## config.mk

```make
export PLATFORM = ihp-sg13g2
export DESIGN_NAME = dmem_arbiter
export DESIGN_NICKNAME = d
export VERILOG_FILES = /design/src/rtl/dmem_arb_pkg.sv /design/src/rtl/rr_arbiter2.sv /design/src/rtl/dmem_arbiter.sv
export SDC_FILE = /design/constraint.sdc
export NUM_CORES = 1
export LEC_CHECK = 0
export BUFFER_PORTS_ARGS = -buffer_cell sg13g2_buf_2
export CORE_MARGIN = 20
export CORE_UTILIZATION = 40
export DETAILED_ROUTE_END_ITERATION = 6
export HOLD_SLACK_MARGIN = 0.03
export PLACE_DENSITY = 0.8
export SYNTH_ARGS = -nofsm -noshare
export SYNTH_HDL_FRONTEND = slang
export SYNTH_SLANG_ARGS = --single-unit
export TNS_END_PERCENT = 50
```

## constraint.sdc

```tcl
create_clock -name clk -period 1 [get_ports clk]
set_input_delay 0.1 -clock clk [delete_from_list [all_inputs] [get_ports clk]]
set_output_delay 0.1 -clock clk [all_outputs]
set_load 0.01 [all_outputs]
```

## src/rtl/dmem_arb_pkg.sv

```systemverilog
// Shared types and constants for the data-memory burst arbiter.
// Arbitration policy is selected with DMEM_ARB_RR_EN (see rr_arbiter2).
package dmem_arb_pkg;

   localparam int unsigned DATA_W      = 32;
   localparam int unsigned ADDR_W      = 32;
   localparam int unsigned LEN_W       = 2;
   localparam int unsigned DEPTH_WORDS = 64;
   localparam int unsigned IDX_W       = $clog2(DEPTH_WORDS);

   localparam logic R0 = 1'b0;
   localparam logic R1 = 1'b1;

   typedef enum logic {
      IDLE  = 1'b0,
      BURST = 1'b1
   } state_e;

   // Burst context captured at grant time.
   typedef struct packed {
      logic             owner;
      logic             we;
      logic [IDX_W-1:0] base;
      logic [LEN_W-1:0] len;
   } burst_t;

   // Word index to byte address; upper address bits are always zero.
   function automatic logic [ADDR_W-1:0] word_to_byte(input logic [IDX_W-1:0] idx);
      return ADDR_W'({idx, 2'b00});
   endfunction

endpackage

```

## src/rtl/rr_arbiter2.sv

```systemverilog
// Two-requester grant decision. DMEM_ARB_RR_EN selects round-robin on ties;
// otherwise r0 has fixed priority and last_owner is ignored.
module rr_arbiter2
   import dmem_arb_pkg::*;
(
   input  logic r0_req,
   input  logic r1_req,
   input  logic last_owner,
   output logic gnt_valid_c,
   output logic gnt_owner_c
);

   always_comb begin
      gnt_valid_c = r0_req | r1_req;
      gnt_owner_c = R0;
`ifdef DMEM_ARB_RR_EN
      if (r0_req && r1_req) begin
         gnt_owner_c = (last_owner == R0) ? R1 : R0;
      end else if (r1_req) begin
         gnt_owner_c = R1;
      end
`else
      if (!r0_req && r1_req) begin
         gnt_owner_c = R1;
      end
`endif
   end

`ifndef DMEM_ARB_RR_EN
   logic unused_last_owner;
   assign unused_last_owner = last_owner;
`endif

endmodule

```

## src/rtl/dmem_arbiter.sv

```systemverilog
// Two-port burst arbiter/sequencer for the 64-word data memory.
// Tie policy follows DMEM_ARB_RR_EN through rr_arbiter2.
module dmem_arbiter
   import dmem_arb_pkg::*;
(
   input  logic              clk,
   input  logic              reset,
   input  logic              r0_req,
   input  logic              r0_we,
   input  logic [ADDR_W-1:0] r0_addr,
   input  logic [LEN_W-1:0]  r0_len,
   input  logic [DATA_W-1:0] r0_wdata,
   output logic              r0_gnt,
   output logic              r0_beat,
   output logic              r0_done,
   output logic              r0_rvalid,
   input  logic              r1_req,
   input  logic              r1_we,
   input  logic [ADDR_W-1:0] r1_addr,
   input  logic [LEN_W-1:0]  r1_len,
   input  logic [DATA_W-1:0] r1_wdata,
   output logic              r1_gnt,
   output logic              r1_beat,
   output logic              r1_done,
   output logic              r1_rvalid,
   output logic [DATA_W-1:0] rdata,
   output logic              mem_we,
   output logic [ADDR_W-1:0] mem_a,
   output logic [DATA_W-1:0] mem_wd,
   input  logic [DATA_W-1:0] mem_rd
);

   state_e            state_q, state_d;
   burst_t            burst_q, burst_d;
   logic [LEN_W-1:0]  beat_cnt_q, beat_cnt_d;
   logic              last_owner_q, last_owner_d;
   logic [DATA_W-1:0] rdata_q, rdata_d;
   logic              r0_rvalid_q, r0_rvalid_d;
   logic              r1_rvalid_q, r1_rvalid_d;

   logic              arb_valid;
   logic              arb_owner;
   logic [IDX_W-1:0]  word_idx;
   logic              last_beat;

   // Only the word-index bits of the byte address are meaningful.
   logic unused_addr_bits;
   assign unused_addr_bits = ^{r0_addr[ADDR_W-1:IDX_W+2], r0_addr[1:0],
                               r1_addr[ADDR_W-1:IDX_W+2], r1_addr[1:0]};

   rr_arbiter2 u_arb (
      .r0_req      (r0_req),
      .r1_req      (r1_req),
      .last_owner  (last_owner_q),
      .gnt_valid_c (arb_valid),
      .gnt_owner_c (arb_owner)
   );

   assign word_idx  = burst_q.base + IDX_W'(beat_cnt_q);
   assign last_beat = (beat_cnt_q == burst_q.len);

   // Next-state and memory-side decode.
   always_comb begin
      state_d      = state_q;
      burst_d      = burst_q;
      beat_cnt_d   = beat_cnt_q;
      last_owner_d = last_owner_q;
      rdata_d      = rdata_q;
      r0_rvalid_d  = 1'b0;
      r1_rvalid_d  = 1'b0;
      r0_gnt       = 1'b0;
      r1_gnt       = 1'b0;
      r0_beat      = 1'b0;
      r1_beat      = 1'b0;
      r0_done      = 1'b0;
      r1_done      = 1'b0;
      mem_we       = 1'b0;
      mem_a        = '0;
      mem_wd       = '0;

      case (state_q)
         IDLE: begin
            // Grants are suppressed while reset is asserted.
            if (arb_valid && !reset) begin
               burst_d.owner = arb_owner;
               burst_d.we    = (arb_owner == R1) ? r1_we : r0_we;
               burst_d.base  = (arb_owner == R1) ? r1_addr[IDX_W+1:2] : r0_addr[IDX_W+1:2];
               burst_d.len   = (arb_owner == R1) ? r1_len : r0_len;
               beat_cnt_d    = '0;
               last_owner_d  = arb_owner;
               r0_gnt        = (arb_owner == R0);
               r1_gnt        = (arb_owner == R1);
               state_d       = BURST;
            end
         end
         BURST: begin
            mem_we  = burst_q.we;
            mem_a   = word_to_byte(word_idx);
            mem_wd  = (burst_q.owner == R1) ? r1_wdata : r0_wdata;
            r0_beat = (burst_q.owner == R0);
            r1_beat = (burst_q.owner == R1);
            if (!burst_q.we) begin
               rdata_d     = mem_rd;
               r0_rvalid_d = (burst_q.owner == R0);
               r1_rvalid_d = (burst_q.owner == R1);
            end
            if (last_beat) begin
               r0_done = (burst_q.owner == R0) && !reset;
               r1_done = (burst_q.owner == R1) && !reset;
               state_d = IDLE;
            end else begin
               beat_cnt_d = beat_cnt_q + 1'b1;
            end
         end
         default: state_d = IDLE;
      endcase
   end

   always_ff @(posedge clk) begin
      if (reset) begin
         state_q      <= IDLE;
         burst_q      <= '0;
         beat_cnt_q   <= '0;
         last_owner_q <= R1;
         rdata_q      <= '0;
         r0_rvalid_q  <= 1'b0;
         r1_rvalid_q  <= 1'b0;
      end else begin
         state_q      <= state_d;
         burst_q      <= burst_d;
         beat_cnt_q   <= beat_cnt_d;
         last_owner_q <= last_owner_d;
         rdata_q      <= rdata_d;
         r0_rvalid_q  <= r0_rvalid_d;
         r1_rvalid_q  <= r1_rvalid_d;
      end
   end

   assign rdata     = rdata_q;
   assign r0_rvalid = r0_rvalid_q;
   assign r1_rvalid = r1_rvalid_q;

endmodule

```

## ihp-sg13g2_excerpts/config.mk

```make
# Some lines of ihp-sg13g2/config.mk
# A value set with ?= is a default, which the design's own settings replace.
export DONT_USE_CELLS += \
sg13g2_lgcp_1 \
sg13g2_sighold \
sg13g2_slgcp_1 \
sg13g2_dfrbp_2
export MIN_ROUTING_LAYER    ?= Metal2
export MAX_ROUTING_LAYER    ?= Metal5
```

## ihp-sg13g2_excerpts/tech.lef

```lef
# Some lines of ihp-sg13g2/lef/sg13g2_tech.lef
LAYER Metal1
  TYPE ROUTING ;
  DIRECTION HORIZONTAL ;
  PITCH 0.42 ;
  WIDTH 0.16 ;
END Metal1
LAYER Metal2
  TYPE ROUTING ;
  DIRECTION VERTICAL ;
  PITCH 0.48 ;
  WIDTH 0.20 ;
END Metal2
LAYER Metal3
  TYPE ROUTING ;
  DIRECTION HORIZONTAL ;
  PITCH 0.42 ;
  WIDTH 0.20 ;
END Metal3
LAYER Metal4
  TYPE ROUTING ;
  DIRECTION VERTICAL ;
  PITCH 0.48 ;
  WIDTH 0.20 ;
END Metal4
LAYER Metal5
  TYPE ROUTING ;
  DIRECTION HORIZONTAL ;
  PITCH 0.42 ;
  WIDTH 0.20 ;
END Metal5
# Some lines of ihp-sg13g2/lef/sg13g2_stdcell.lef
SITE CoreSite
  CLASS CORE ;
  SIZE 0.48 BY 3.78 ;
END CoreSite
```

## ihp-sg13g2_excerpts/setRC.tcl

```tcl
# Some lines of ihp-sg13g2/setRC.tcl
# kohm/um and pF/um, for estimates until the routed wires are extracted.
set_layer_rc -layer Metal2 -resistance 2.53519E-03 -capacitance 1.69121E-04
set_layer_rc -layer Metal3 -resistance 1.54329E-03 -capacitance 1.82832E-04
set_layer_rc -layer Metal4 -resistance 6.31424E-04 -capacitance 1.66454E-04
set_layer_rc -layer Metal5 -resistance 6.84051E-04 -capacitance 8.57431E-05
set_wire_rc -signal -resistance 2.07259E-03 -capacitance 1.73072E-04
set_wire_rc -clock -resistance 2.48603E-03 -capacitance 1.44812E-04
```

## ihp-sg13g2_excerpts/cells.lib

```liberty
/* Excerpt of the cell library that the flow read, with its values unchanged. Cells: for some kinds
   of gate, the type with the most total area after synthesis of the first run. Some cells of the
   worst setup path after layout of the first run are included. Delay tables are given for some arcs
   of that path, cut to the rows and columns near its slews and loads. Of an arc's conditions, only
   those that set its delay on the path are kept. Everything else is left out. */
/* ihp-sg13g2/lib/sg13g2_stdcell_typ_1p20V_25C.lib */
library (sg13g2_stdcell_typ_1p20V_25C) {
  delay_model : table_lookup;
  capacitive_load_unit (1,pf);
  leakage_power_unit : "1pW";
  time_unit : "1ns";
  voltage_unit : "1V";
  input_threshold_pct_fall : 50;
  input_threshold_pct_rise : 50;
  nom_temperature : 25;
  nom_voltage : 1.2;
  output_threshold_pct_fall : 50;
  output_threshold_pct_rise : 50;
  slew_lower_threshold_pct_fall : 20;
  slew_lower_threshold_pct_rise : 20;
  slew_upper_threshold_pct_fall : 80;
  slew_upper_threshold_pct_rise : 80;
  operating_conditions (sg13g2_stdcell_typ_1p20V_25C) {
    process : 1;
    temperature : 25;
    voltage : 1.2;
  }
  lu_table_template (TIMING_DELAY_7x7ds1) {
    variable_1 : input_net_transition;
    variable_2 : total_output_net_capacitance;
  }
  cell (sg13g2_a21oi_1) {
    area : 9.072;
    cell_leakage_power : 114.477;
    pin (Y) {
      direction : "output";
      function : "!((A1*A2)+B1)";
    }
    pin (A1) {
      direction : "input";
      capacitance : 0.00301392;
      rise_capacitance : 0.00298592;
      fall_capacitance : 0.00304192;
    }
    pin (A2) {
      direction : "input";
      capacitance : 0.00304949;
      rise_capacitance : 0.00309582;
      fall_capacitance : 0.00300316;
    }
    pin (B1) {
      direction : "input";
      capacitance : 0.00287829;
      rise_capacitance : 0.0029488;
      fall_capacitance : 0.00280779;
    }
  }
  cell (sg13g2_and2_1) {
    area : 9.072;
    pin (X) {
      direction : "output";
      function : "(A*B)";
      timing () {
        related_pin : "B";
        timing_sense : positive_unate;
        timing_type : combinational;
        cell_rise (TIMING_DELAY_7x7ds1) {
          index_1 ("0.174, 0.3294");
          index_2 ("0.001, 0.0234, 0.039");
          values ( \
            "0.12286, 0.19369, 0.237393", \
            "0.153264, 0.226618, 0.270243" \
          );
        }
      }
    }
    pin (A) {
      direction : "input";
      capacitance : 0.00254256;
      rise_capacitance : 0.00254437;
      fall_capacitance : 0.00254074;
    }
    pin (B) {
      direction : "input";
      capacitance : 0.00253612;
      rise_capacitance : 0.0025895;
      fall_capacitance : 0.00248274;
    }
  }
  cell (sg13g2_buf_1) {
    area : 7.2576;
    cell_leakage_power : 110.317;
    pin (X) {
      direction : "output";
      function : "A";
    }
    pin (A) {
      direction : "input";
      capacitance : 0.00226339;
      rise_capacitance : 0.00229273;
      fall_capacitance : 0.00223405;
    }
  }
  cell (sg13g2_buf_2) {
    area : 9.072;
    pin (X) {
      direction : "output";
      function : "A";
      timing () {
        related_pin : "A";
        timing_sense : positive_unate;
        timing_type : combinational;
        cell_rise (TIMING_DELAY_7x7ds1) {
          index_1 ("0.0186, 0.0966, 0.174");
          index_2 ("0.001, 0.0468");
          values ( \
            "0.0560683, 0.126202", \
            "0.0935084, 0.164723", \
            "0.117733, 0.190429" \
          );
        }
        cell_fall (TIMING_DELAY_7x7ds1) {
          index_1 ("0.0186, 0.0966, 0.174");
          index_2 ("0.001, 0.0468, 0.078");
          values ( \
            "0.0610477, 0.122568, 0.157706", \
            "0.0973287, 0.160149, 0.195372", \
            "0.121182, 0.185907, 0.221283" \
          );
        }
      }
    }
    pin (A) {
      direction : "input";
      capacitance : 0.00261926;
      rise_capacitance : 0.002663;
      fall_capacitance : 0.00257552;
    }
  }
  cell (sg13g2_dfrbpq_1) {
    area : 48.9888;
    cell_leakage_power : 510.516;
    pin (Q) {
      direction : "output";
      function : "IQ";
    }
    pin (CLK) {
      direction : "input";
      capacitance : 0.00276968;
      rise_capacitance : 0.00296935;
      fall_capacitance : 0.00253673;
    }
    pin (D) {
      direction : "input";
      capacitance : 0.00141962;
      rise_capacitance : 0.00140953;
      fall_capacitance : 0.00142972;
    }
    pin (RESET_B) {
      direction : "input";
      capacitance : 0.00508666;
      rise_capacitance : 0.00509659;
      fall_capacitance : 0.00507838;
    }
    ff (IQ,IQN) {
      clear : "RESET_B'";
      clocked_on : "CLK";
      next_state : "D";
    }
  }
  cell (sg13g2_dfrbpq_2) {
    area : 50.8032;
    pin (Q) {
      direction : "output";
      function : "IQ";
      timing () {
        related_pin : "CLK";
        timing_sense : non_unate;
        timing_type : rising_edge;
        cell_fall (TIMING_DELAY_7x7ds1) {
          index_1 ("0.0186, 0.0966");
          index_2 ("0.001, 0.0468, 0.078");
          values ( \
            "0.166796, 0.229169, 0.264228", \
            "0.204373, 0.266674, 0.301771" \
          );
        }
      }
    }
    pin (CLK) {
      direction : "input";
      capacitance : 0.00277906;
      rise_capacitance : 0.00297907;
      fall_capacitance : 0.00254571;
    }
    pin (D) {
      direction : "input";
      capacitance : 0.00142328;
      rise_capacitance : 0.00141333;
      fall_capacitance : 0.00143324;
    }
    pin (RESET_B) {
      direction : "input";
      capacitance : 0.00513072;
      rise_capacitance : 0.00514108;
      fall_capacitance : 0.00512209;
    }
    ff (IQ,IQN) {
      clear : "RESET_B'";
      clocked_on : "CLK";
      next_state : "D";
    }
  }
  cell (sg13g2_nand2_1) {
    area : 7.2576;
    cell_leakage_power : 81.2456;
    pin (Y) {
      direction : "output";
      function : "!(A*B)";
    }
    pin (A) {
      direction : "input";
      capacitance : 0.00288593;
      rise_capacitance : 0.00292764;
      fall_capacitance : 0.00284422;
    }
    pin (B) {
      direction : "input";
      capacitance : 0.00297812;
      rise_capacitance : 0.00309603;
      fall_capacitance : 0.0028602;
    }
  }
  cell (sg13g2_nor2_1) {
    area : 7.2576;
    cell_leakage_power : 82.9235;
    pin (Y) {
      direction : "output";
      function : "!(A+B)";
    }
    pin (A) {
      direction : "input";
      capacitance : 0.00304068;
      rise_capacitance : 0.00301218;
      fall_capacitance : 0.00306918;
    }
    pin (B) {
      direction : "input";
      capacitance : 0.00291906;
      rise_capacitance : 0.00299277;
      fall_capacitance : 0.00284534;
    }
  }
  cell (sg13g2_nor4_2) {
    area : 21.7728;
    pin (Y) {
      direction : "output";
      function : "!(A+B+C+D)";
      timing () {
        related_pin : "D";
        timing_sense : negative_unate;
        timing_type : combinational;
        cell_rise (TIMING_DELAY_7x7ds1) {
          index_1 ("0.0186, 0.0966");
          index_2 ("0.001, 0.0468, 0.078");
          values ( \
            "0.0622659, 0.339914, 0.524625", \
            "0.0865372, 0.365531, 0.550956" \
          );
        }
      }
    }
    pin (A) {
      direction : "input";
      capacitance : 0.00575888;
      rise_capacitance : 0.00569235;
      fall_capacitance : 0.0058254;
    }
    pin (B) {
      direction : "input";
      capacitance : 0.00571716;
      rise_capacitance : 0.00569981;
      fall_capacitance : 0.0057345;
    }
    pin (C) {
      direction : "input";
      capacitance : 0.00567206;
      rise_capacitance : 0.00570015;
      fall_capacitance : 0.00564397;
    }
    pin (D) {
      direction : "input";
      capacitance : 0.00553397;
      rise_capacitance : 0.00571868;
      fall_capacitance : 0.00534926;
    }
  }
  cell (sg13g2_xor2_1) {
    area : 14.5152;
    pin (X) {
      direction : "output";
      function : "(A^B)";
      timing () {
        related_pin : "A";
        timing_sense : positive_unate;
        timing_type : combinational;
        when : "!B";
        cell_fall (TIMING_DELAY_7x7ds1) {
          index_1 ("0.0186, 0.0966, 0.174");
          index_2 ("0.001, 0.0234");
          values ( \
            "0.0876569, 0.14919", \
            "0.116582, 0.179129", \
            "0.136023, 0.200303" \
          );
        }
      }
    }
    pin (A) {
      direction : "input";
      capacitance : 0.00574527;
      rise_capacitance : 0.00581365;
      fall_capacitance : 0.00567688;
    }
    pin (B) {
      direction : "input";
      capacitance : 0.00513561;
      rise_capacitance : 0.00521677;
      fall_capacitance : 0.00505445;
    }
  }
}
```

### Word-level counts from Yosys, hierarchy flattened

Index checks and enable logic that the tools add are counted.

* bitwise gates (word level): 5
* reduce and logical (&&, ||, !) cells: 10
* add/subtract/negate cells: 2
* equal/unequal tests: 3
* muxes and demuxes: 24

Operators with widths (number)
* $mux 32: 2
* $mux 1: 15
* $mux 8: 1
* $add 6x2->6: 1
* $mux 2: 3
* $mux 6: 1
* $reduce_and 2->1: 3
* $logic_and 1x1->1: 4
* $ne 2x2->1 const B: 2
* $not 1->1: 4
* $pmux 2 s2: 1
* $reduce_or 3->1: 1
* $add 2x1->2 const B: 1
* $eq 2x2->1: 1
* $logic_not 1->1: 2
* $pmux 1 s2: 1
* $or 1x1->1: 1

* output and inout port bits: 105
* bits in registers: 47
* logic and storage cells: 53

### Longest topological paths before layout

Gate-level depths: netlist of the first run.

* depth in word-level cells: 6
* mapped depth: 6
* mapped depth without buffers: 4

### By module

From an unflattened synthesis of the first run, not the netlist that was laid out.

* cells, all modules: 365
* area total of the unflattened synthesis: 5437.7 um2

Modules (own cells, without submodules)
* dmem_arbiter: area an instance 5419.6 um2, cells each 363, instances 1, sequential area each 2351.5 um2
* rr_arbiter2: area an instance 18.1 um2, cells each 2, instances 1, sequential area each 0.0 um2

### Least setup slack after synthesis of the first run

Ideal clock, no wire load.

* kind: register to output
* from: register beat_cnt_q[1]
* to: output port mem_a[7]
* data required time: 0.900 ns
* cell stages (with the launch flop): 6
* arrival time: 0.748 ns
* buffers on the path: 1
* slack: 0.152 ns
* cell sequence: dfrbpq_1 buf_16 a21oi_2 o21ai_1 nand3_1 a21oi_1

* cells in the longest elaborated chain, start to end: 2

RTL lines
* from (decl): RTL line dmem_arbiter.sv:35 `logic [LEN_W-1:0] beat_cnt_q, beat_cnt_d;`
* from (signal assigned): RTL line dmem_arbiter.sv:131 `beat_cnt_q <= beat_cnt_d;`
* $add 6x2->6: RTL line dmem_arbiter.sv:59 `assign word_idx = burst_q.base + IDX_W'(beat_cnt_q);`
* $mux 8: RTL line dmem_arbiter.sv:81 `case (state_q)`
* to (decl): RTL line dmem_arbiter.sv:28 `output logic [ADDR_W-1:0] mem_a,`

Every way passes these cells.

### Worst setup path after layout of the first run

* from: register beat_cnt_q[0]
* to: output port r0_done

* cells in the longest elaborated chain, start to end: 3

RTL lines
* $eq 2x2->1: RTL line dmem_arbiter.sv:60 `assign last_beat = (beat_cnt_q == burst_q.len);`
* $mux 1: RTL line dmem_arbiter.sv:107 `if (last_beat) begin`
* $mux 1: RTL line dmem_arbiter.sv:81
* to (decl): RTL line dmem_arbiter.sv:15 `output logic r0_done,`

Every way passes these cells.

### Cells and area after synthesis of the first run, for the excerpt's cell types

Instances and area
* dfrbpq_1: number 47, area of all instances 2302.5 um2
* nand2_1: number 132, area of all instances 958.0 um2
* a21oi_1: number 69, area of all instances 626.0 um2
* buf_1: number 36, area of all instances 261.3 um2
* nor2_1: number 25, area of all instances 181.4 um2
* buf_2: number 13, area of all instances 117.9 um2
* and2_1: number 7, area of all instances 63.5 um2
* xor2_1: number 2, area of all instances 29.0 um2
* other types (22): number 62, area of all instances 763.9 um2
* all cells: number 393, area of all instances 5303.5 um2

### Cell delays on the worst setup path of the routed design of the first run

With extracted wires. A load is pins plus wire; the timer also models wire resistance, so a delay can differ from the table's value at that load.

* kind: register to output
* clock arrival at the launching flip-flop: 0.2242 ns

Arcs
* dfrbpq_2: arc CLK -> Q, edge in and out rise -> fall, input wire delay 0.0000 ns, input slew 0.0434 ns, load 0.0253 pF, arc delay 0.2117 ns, arrival at the output 0.4359 ns
* buf_2: arc A -> X, edge in and out fall -> fall, input wire delay 0.0004 ns, input slew 0.0513 ns, load 0.0063 pF, arc delay 0.0834 ns, arrival at the output 0.5196 ns
* xor2_1: arc A -> X, edge in and out fall -> fall, input wire delay 0.0000 ns, input slew 0.0240 ns, load 0.0108 pF, arc delay 0.1167 ns, arrival at the output 0.6364 ns
* nor4_2: arc D -> Y, edge in and out fall -> rise, input wire delay 0.0002 ns, input slew 0.0856 ns, load 0.0143 pF, arc delay 0.1638 ns, arrival at the output 0.8003 ns
* and2_1: arc B -> X, edge in and out rise -> rise, input wire delay 0.0004 ns, input slew 0.1777 ns, load 0.0032 pF, arc delay 0.1306 ns, arrival at the output 0.9313 ns
* buf_2: arc A -> X, edge in and out rise -> rise, input wire delay 0.0000 ns, input slew 0.0307 ns, load 0.0142 pF, arc delay 0.0821 ns, arrival at the output 1.0134 ns

* arrival time: 1.0136 ns
* data required time: 0.9000 ns
* slack: -0.1136 ns

==> results of run 1 <==
-- flip-flops by register name, summed over array words and instances, names as in the netlist --
signal	cells
burst_q	10
state_q	1
rdata	32
beat_cnt_q	2
r1_rvalid	1
r0_rvalid	1
-- worst max-delay path, cell delays in order, from the launching register on --
cell      delay (ns)
dfrbpq_2        0.21
buf_2           0.08
xor2_1          0.12
nor4_2          0.16
and2_1          0.13
buf_2           0.08
-- what timing repair did --
item                       4_1_cts  5_1_grt
gates resized for setup         46      100
setup endpoints to repair       41       62
pin swaps                       11       14
setup buffers                   14        8
hold buffers                     5        6
hold endpoints to repair         5        6
-- metal layers --
metal | part of all wire [%] | wire length [um]
Metal5 | 0.091 | 17
Metal4 | 3.4 | 634
Metal3 | 41 | 7610
Metal2 | 56 | 10400
-- layout make-up --
type	count	area share, %
multi-input cells	286	31.4
clock buffers	9	1.47
clock inverters	1	0.0612
repair buffers	278	34.7
flip-flops and latches	47	26.0
inverters	4	0.449
tie cells	73	5.96
-- path summary, 6_finish.rpt --
path | end | slack (ns) | cells after the start
max | r0_done | -0.11 | 5
min | rdata[9] | 0.04 | 3
max reg2reg | beat_cnt_q[0] | -0.01 | 6
min reg2reg | rdata[3] | 0.30 | 2
-- power breakdown --
part,switching [mW],total (mW),internal (mW)
logic,0.528,1.09,0.563
registers,0.0492,2.73,2.68
clock network,0.404,0.739,0.334
-- cells in the final DEF (no fill, tap or decap), drive strengths merged, types with 2 or more instances in the layout --
cell type	netlist	layout
dfrbpq	47	47
and2	7	7
buf	53	276
xor2	2	2
tielo	1	26
dlygate4sd3	0	11
o21ai	4	4
inv	4	5
nor2	27	27
nor2b	5	5
nand2b	3	3
a21oi	70	70
nor3	14	14
xnor2	3	3
a21o	2	2
tiehi	1	47
mux2	9	9
nand2	132	132
nand3	4	4
-- cell families after synthesis --
kind of cell    after synthesis  synth area share [%]
simple gates                195                  28.3
compound gates               77                  13.5
buf+inv                      58                  10.1
flops                        47                  43.4
mux                           9                  3.08
xor+xnor                      5                  1.37
other cells                   2                 0.274
-- metrics by stage --
step	utilization (%)	instance area [sq um]
3_3_place_gp	60.0	7540
3_5_place_dp	60.0	7540
5_1_grt	70.7	8890
6_report	70.7	8890
2_1_floorplan	-	5820
4_1_cts	64.5	8110
==> flow_summary_export.csv, run 1 <==
group,metric,value,unit
outcome,status,"complete, but fails checks",
outcome,violations,"setup timing",
die,fp-row-count,29,
grt,grt.metal4_usage,0,%
power_and_ir_drop,p_leak,303,nW
die,ioPinCount,275,
grt,grt_max_degree,9,
sta,rsz0062_at_grt,"true",
grt,grt_antenna_before_repair,0,
sta,finalWorstPathRequiredPeriod,1.11,ns
synthesis,synth.avg_cell_area,13.5,sq um
die,taps,0,
critical_path,setup.worst_path.start,"beat_cnt_q[0]",
sta,setup_tns,-0.848,ns
synthesis,synth_top_area_share,43.4,%
placement,dp_slack,0.0469,ns
cts,clock_sinks,47,
critical_path,reg2reg_from,"beat_cnt_q[0]",
sta,period_share,111,%
route,ant_nets,0,
sta,drv_fanout,0,
cts,clk_path_buf_depth,2,
route,avgViaCountPerCell,5.04,
cells_and_area,register_area,0.00232,sq mm
route,firstDrtPassIters,4,
sta,clock_skew,0.00522,ns
synthesis,synthTopCellsByArea,"dfrbpq_1 43%, nand2_1 18%, a21oi_1 12%, buf_1 4.9%, nor2_1 3.4%",
synthesis,synthDistinctLibCells,30,
critical_path,path_class,"reg -> out",
cts,htree_levels,3,
sta,tightestPinTransition,0.193,ns
grt,grt_util_metal3,13.6,%
synthesis,yosysWarningCount,1,
placement,globalplace.congestion,0.622,
die,start_util,42.2,%
cells_and_area,antenna_cells,0,
sta,drv_slew,0,
cells_and_area,layout.nets,869,
synthesis,synthesis.area,0.00530,sq mm
cts,clk_pin_slew,0.05,ns
cells_and_area,multi_input_area,0.00279,sq mm
cts,clk_latency,0.23,ns
power_and_ir_drop,power,4.56,mW
cells_and_area,drive_gt1_share,47.9,%
critical_path,cp-end-kind,"primary output",
critical_path,cp.required,0.90,ns
synthesis,synth_common_cells,"132 x nand2_1, 69 x a21oi_1, 47 x dfrbpq_1",
placement,dp_hpwl,14.0,mm
die,coreArea,0.0126,sq mm
cts,cts_made_buffers,9,
cells_and_area,final_cell_count_no_fill,698,
critical_path,critPathArrivalTime,1.01,ns
synthesis,yosys.area.top_type,"dfrbpq_1",
job,cap_viol_max_count,0,
route,drc,0,
die,dieArea,0.0241,sq mm
die,die_x,155,um
die,die_y,155,um
sta,fmax,0.898,GHz
placement,portBuffers,196,
route,drt_iter0_drc,215,
power_and_ir_drop,p_per_area,513,mW/mm^2
grt,grt.busiest_layer,"Metal2",
cts,cts-root-buf,"buf_4",
synthesis,netlist_instances,393,
synthesis,ys_seq_area_share,43.4,%
hold_path,hp-start,"mem_rd[9]",
sta,hold_slack,0.0418,ns
synthesis,synth-seq-cells,47,
synthesis,synth_top_flop_cell,"dfrbpq_1",
critical_path,critPathLaunchType,"flop",
route,vias,3521,
grt,grt_pass1_wl,24.5,mm
route,wl_per_cell,26.8,um
sta,maxSlewHeadroom,92.3,%
synthesis,yosysMostFrequentCell,"nand2_1",
grt,grt_pass1_vias,3413,
power_and_ir_drop,ir_drop,0.0216,V
grt,gr-usage-metal2,24.3,%
cts,cts_tree,"built",
route,wl,18.7,mm
hold_path,hold_path.class,"in -> reg",
sta,setup_ws,-0.114,ns
placement,dpl.cell_count,656,
critical_path,crit_fanout,6,
sta,hold_viol,0,
cells_and_area,fillers,607,
cells_and_area,syn2layout_area_growth,67.7,%
grt,grtUsageTotal,9.14,%
grt,gr-total-overflow,0,
sta,final-setup-viol-count,19,
(Power assumes the default switching activity.)
==> run 2, diff against run 1 <==
==> constraint.sdc (replaced) <==
create_clock -name clk -period 1 [get_ports clk]
set_input_delay 0.05 -clock clk [delete_from_list [all_inputs] [get_ports clk]]
set_output_delay 0.05 -clock clk [all_outputs]
set_load 0.01 [all_outputs]
==> run 2 against run 1 <==
Compared with the run above:
- the run still ends with setup timing unresolved
- hold slack gained 0.063 ns
- highest routed layer unchanged
- critical path depth up 1
- core utilization is 3.0 points lower
- critical path type unchanged
- first-iteration DRC count shrank 10%
- clock skew down 0.0018 ns
- global-route usage is 0.35 points higher
- maximum frequency is 1.7% higher
- non-clock buffer count grew 11
- sequential share of layout area grew 1.2 points
- clock power down 1%
- setup slack improved by 0.019 ns
- clock-buffer cell count stayed put
==> flow_summary_export.csv, run 2 (synthesized netlist as in run 1, its figures left out) <==
group,metric,value,unit
outcome,status,"complete, but fails checks",
outcome,violations,"setup timing",
cts,clk_latency,0.23,ns
sta,final-setup-viol-count,6,
cts,clock_sinks,47,
sta,fmax,0.914,GHz
sta,setup_ws,-0.0945,ns
cells_and_area,mostFrequentLayoutCells,"214 x buf_2, 131 x nand2_1, 58 x a21oi_1",
sta,tightestPinTransition,0.209,ns
sta,drv_fanout,0,
cells_and_area,layout.nets,880,
critical_path,critPathLaunchType,"flop",
die,coreArea,0.0126,sq mm
critical_path,critPathArrivalTime,1.04,ns
die,die_y,155,um
grt,grt_antenna_before_repair,0,
cells_and_area,register_area,0.00232,sq mm
critical_path,cp_top_family,"buffers and inverters",
hold_path,whs_path_depth,4,
cells_and_area,largest_register_ffs,32,
sta,period_share,109,%
cts,cts_made_buffers,9,
cells_and_area,antenna_cells,0,
grt,grt_pass1_vias,3474,
hold_path,hold_path.class,"in -> reg",
route,drt-metal2-wl,9.87,mm
sta,hold_slack,0.105,ns
cells_and_area,fillers,660,
die,dieArea,0.0241,sq mm
grt,grtUsageTotal,9.49,%
sta,finalWorstPathRequiredPeriod,1.09,ns
die,taps,0,
cells_and_area,fin_util,67.7,%
power_and_ir_drop,p_per_area,517,mW/mm^2
critical_path,cp_cell_sequence,"buf_2 -> xor2_1 -> nor4_2 -> buf_2 -> and2_1 -> buf_2",
cells_and_area,syn2layout_area_growth,60.6,%
grt,grt_max_degree,9,
cells_and_area,final_common_cell,"buf_2",
grt,grt_pass1_wl,25.4,mm
grt,gr-total-overflow,0,
critical_path,cp.depth,6,
sta,drv_slew,0,
route,wl_per_cell,24.7,um
cts,htree_levels,3,
sta,hold_viol,0,
route,wl,17.5,mm
route,drt_iter0_drc,193,
route,firstDrtPassIters,4,
route,route.metal3.wl,7.34,mm
sta,maxSlewHeadroom,91.7,%
cts,clk_pin_slew,0.05,ns
die,ioPinCount,275,
sta,clock_skew,0.00338,ns
die,die_x,155,um
route,avgViaCountPerCell,4.97,
route,ant_nets,0,
critical_path,path_common_cell,"buf_2",
cells_and_area,drive_gt1_share,37.5,%
die,start_util,42.2,%
route,vias,3523,
route,wl_metal4,272,um
cts,cts-root-buf,"buf_4",
critical_path,critPathBufInv,3,
critical_path,cp-end-kind,"primary output",
placement,portBuffers,196,
critical_path,worst-r2r-cell-count,5,
cells_and_area,multi_input_area,0.00254,sq mm
critical_path,path_class,"reg -> out",
placement,globalplace.congestion,0.615,
job,cap_viol_max_count,0,
placement,dp_hpwl,14.0,mm
die,fp-row-count,29,
power_and_ir_drop,p_leak,313,nW
critical_path,cp.required,0.95,ns
power_and_ir_drop,ir_drop,0.00806,V
critical_path,crit_fanout,5,
sta,rsz0062_at_grt,"true",
critical_path,slowest_delay,0.21,ns
cts,clk_path_buf_depth,2,
cts,cts_tree,"built",
route,drc,0,
critical_path,crit_slowest_cell,"dfrbpq_2",
## run 2: path summary, 6_finish.rpt
| check | startpoint | end | slack [ns] |
|---|---|---|---|
| max | beat_cnt_q[0] | r0_done | -0.09 |
| min | r0_addr[3] | burst_q[3] | 0.11 |
| max reg2reg | beat_cnt_q[0] | beat_cnt_q[0] | 0.03 |
| min reg2reg | rdata[9] | rdata[9] | 0.30 |
## run 2: final cells by class
class	instances	area share, %
Timing Repair Buffer	289	34.8
Multi-Input combinational cell	286	29.8
Sequential cell	47	27.2
Tie cell	73	6.22
Clock buffer	9	1.53
Inverter	4	0.383
Clock inverter	1	0.0639
## run 2: what timing repair did
action	CTS	global route
endpoints found under the hold margin	33	0
setup endpoints to repair	42	53
gates resized for setup	25	31
pin swaps	6	4
setup buffers	6	4
hold buffers	34	0
## run 2: worst register-to-register path: cells and delay by family, from the launching register on
family | cells | stage delay [ns]
AND/OR/NAND/NOR | 1 | 0.14
buffers and inverters | 1 | 0.08
XOR/XNOR | 1 | 0.12
flip-flops | 1 | 0.21
AO/OA/AOI/OAI | 2 | 0.30
## run 2: routing by layer
metal	up-vias	part of all wire (%)	global-route usage, %
Metal1	1839	-	-
Metal3	68	42	13.9
Metal4	2	1.6	0
Metal5	-	0.011	0
Metal2	1614	56	25.5
## run 2: where the power goes
group,internal [mW],switching (mW)
Clock,0.334,0.395
Sequential,2.68,0.0475
Combinational,0.481,0.461
## run 2: stage by stage
step / TNS (ns) / cell area [sq um] / power, mW / instances / setup slack, ns
2_1_floorplan: 0 / 5820 / 3.15 / 464 / 0.159
3_3_place_gp: 0 / 7510 / 3.49 / 655 / 0.0954
3_5_place_dp: 0 / 7510 / 3.52 / 655 / 0.0418
4_1_cts: -0.383 / 8340 / 4.37 / 705 / -0.0864
5_1_grt: -0.910 / 8520 / 4.58 / 709 / -0.176
6_report: -0.401 / 8520 / 4.40 / 709 / -0.0945
==> run 3, diff against run 2 <==
--- a/config.mk
+++ b/config.mk
@@ -6,11 +6,12 @@
 export NUM_CORES = 1
 export LEC_CHECK = 0
 export BUFFER_PORTS_ARGS = -buffer_cell sg13g2_buf_2
+export CORE_ASPECT_RATIO = 1.1
 export CORE_MARGIN = 20
-export CORE_UTILIZATION = 40
+export CORE_UTILIZATION = 41
 export DETAILED_ROUTE_END_ITERATION = 6
 export HOLD_SLACK_MARGIN = 0.03
-export PLACE_DENSITY = 0.8
+export PLACE_DENSITY = 0.82
 export SYNTH_ARGS = -nofsm -noshare
 export SYNTH_HDL_FRONTEND = slang
 export SYNTH_SLANG_ARGS = --single-unit
==> run 3 against run 2 <==
Compared with the run above:
- the run still ends with setup timing unresolved
- die area decreased by 1.8%
- wire length grew 4.6%
- via count up 2.4%
- cell count is 0.14% higher
- non-clock buffer count is 1 higher
- first-iteration DRC count decreased by 28%
- clock skew increased by 0.0018 ns
- clock power is 0.5% higher
- largest power group unchanged
- critical path depth fell by 1
- maximum frequency fell by 3.7%
- sequential power about the same
==> flow_summary_export.csv, run 3 (synthesized netlist as in run 1, its figures left out) <==
group,metric,value,unit
outcome,status,"complete, but fails checks",
outcome,violations,"setup timing",
route,wl_per_cell,25.8,um
sta,drv_fanout,0,
route,vias,3606,
power_and_ir_drop,p_leak,294,nW
grt,grt_max_degree,9,
cells_and_area,multi_input_area,0.00255,sq mm
critical_path,cp.required,0.95,ns
route,wl,18.3,mm
die,die_y,159,um
die,start_util,43.3,%
hold_path,hold_path.class,"in -> reg",
cells_and_area,drive_gt1_share,37.0,%
cells_and_area,register_area,0.00232,sq mm
critical_path,critPathArrivalTime,1.09,ns
placement,dp_hpwl,14.1,mm
sta,clock_skew,0.00518,ns
cts,cts-root-buf,"buf_4",
die,taps,0,
sta,period_share,114,%
cts,cts_tree,"built",
grt,gr-total-overflow,0,
die,ioPinCount,275,
critical_path,path_class,"reg -> out",
grt,grt_pass1_wl,25.8,mm
die,coreArea,0.0122,sq mm
grt,grtUsageTotal,9.81,%
power_and_ir_drop,ir_drop,0.0114,V
cells_and_area,layout.nets,881,
sta,hold_viol,0,
sta,setup_ws,-0.136,ns
cts,clk_path_buf_depth,2,
cells_and_area,largest_register_ffs,32,
sta,tightestPinTransition,0.192,ns
placement,portBuffers,196,
route,drc,0,
route,drt_iter0_drc,138,
critical_path,critPathLaunchType,"flop",
cells_and_area,fin_util,69.6,%
die,fp-row-count,30,
grt,grt_pass1_vias,3577,
cts,clock_sinks,47,
grt,grt_antenna_before_repair,0,
cts,cts_made_buffers,9,
cells_and_area,antenna_cells,0,
cells_and_area,syn2layout_area_growth,60.8,%
sta,maxSlewHeadroom,92.3,%
placement,globalplace.congestion,0.601,
cells_and_area,mostFrequentLayoutCells,"210 x buf_2, 128 x nand2_1, 57 x a21oi_1",
cells_and_area,final_common_cell,"buf_2",
sta,final-setup-viol-count,6,
sta,fmax,0.880,GHz
power_and_ir_drop,p_per_area,517,mW/mm^2
cells_and_area,fillers,598,
sta,drv_slew,0,
sta,rsz0062_at_grt,"true",
critical_path,cp-end-kind,"primary output",
power_and_ir_drop,power,4.41,mW
cts,clk_pin_slew,0.05,ns
sta,finalWorstPathRequiredPeriod,1.14,ns
route,ant_nets,0,
route,firstDrtPassIters,4,
cts,clk_latency,0.23,ns
critical_path,crit_fanout,5,
die,die_x,148,um
job,cap_viol_max_count,0,
route,avgViaCountPerCell,5.08,
die,dieArea,0.0236,sq mm
cts,htree_levels,3,
sta,setup_tns,-0.532,ns
## run 3: cell types whose count changed in the layout (fill, tap and decap cells not counted), sizes merged
cell,delta
dlygate4sd3,+1
## run 3: where the power goes
group          switching (mW)  internal, mW
registers              0.0466          2.68
logic                   0.473         0.479
clock network           0.399         0.334
total                   0.918          3.49
## run 3: routing by layer
layer	GRT usage, %	wire length, um	vias to the layer above	part of all wire (%)
Metal1	-	-	1850	-
Metal2	23.1	8870	1629	48
Metal3	16.6	8900	127	49
Metal4	0.191	534	0	2.9
Metal5	0	0	-	0
## run 3: worst paths after layout
path	slack [ns]	cells after the start	startpoint	end
max	-0.14	5	beat_cnt_q[1]	r1_done
min	0.10	4	r0_addr[5]	burst_q[5]
max reg2reg	0.04	5	beat_cnt_q[1]	beat_cnt_q[0]
min reg2reg	0.30	2	rdata[1]	rdata[1]
## run 3: final cells by class
type / count / share of cell area, %
clock buffer: 9 / 1.53
clock inverter: 1 / 0.0638
inverter: 4 / 0.383
multi-input combinational: 286 / 29.8
sequential: 47 / 27.1
tie: 73 / 6.21
timing repair buffer: 290 / 34.8
## run 3: critical path, stage by stage, from the launching register on
cell,delay [ns]
dfrbpq_2,0.22
buf_1,0.08
xor2_1,0.13
nor4_2,0.20
and2_1,0.14
buf_2,0.09
## run 3: stage by stage
step / setup slack (ns) / hold slack (ns) / std cells / cell area, sq um
detailed placement: -0.0114 / 0.225 / 653 / 7500
finish: -0.136 / 0.104 / 710 / 8530
global route: -0.207 / 0.0920 / 710 / 8530
global placement: 0.0409 / 0.221 / 653 / 7500
CTS: -0.107 / 0.0961 / 704 / 8330
floorplan: 0.159 / 0.141 / 464 / 5820
## run 3: timing repair
item | in CTS | in global routing
resized for setup | 23 | 33
pin swaps | 5 | 5
setup buffers | 6 | 6
endpoints found under the setup margin | 49 | 62
endpoints found under the hold margin | 36 | 0
hold buffers | 35 | 0
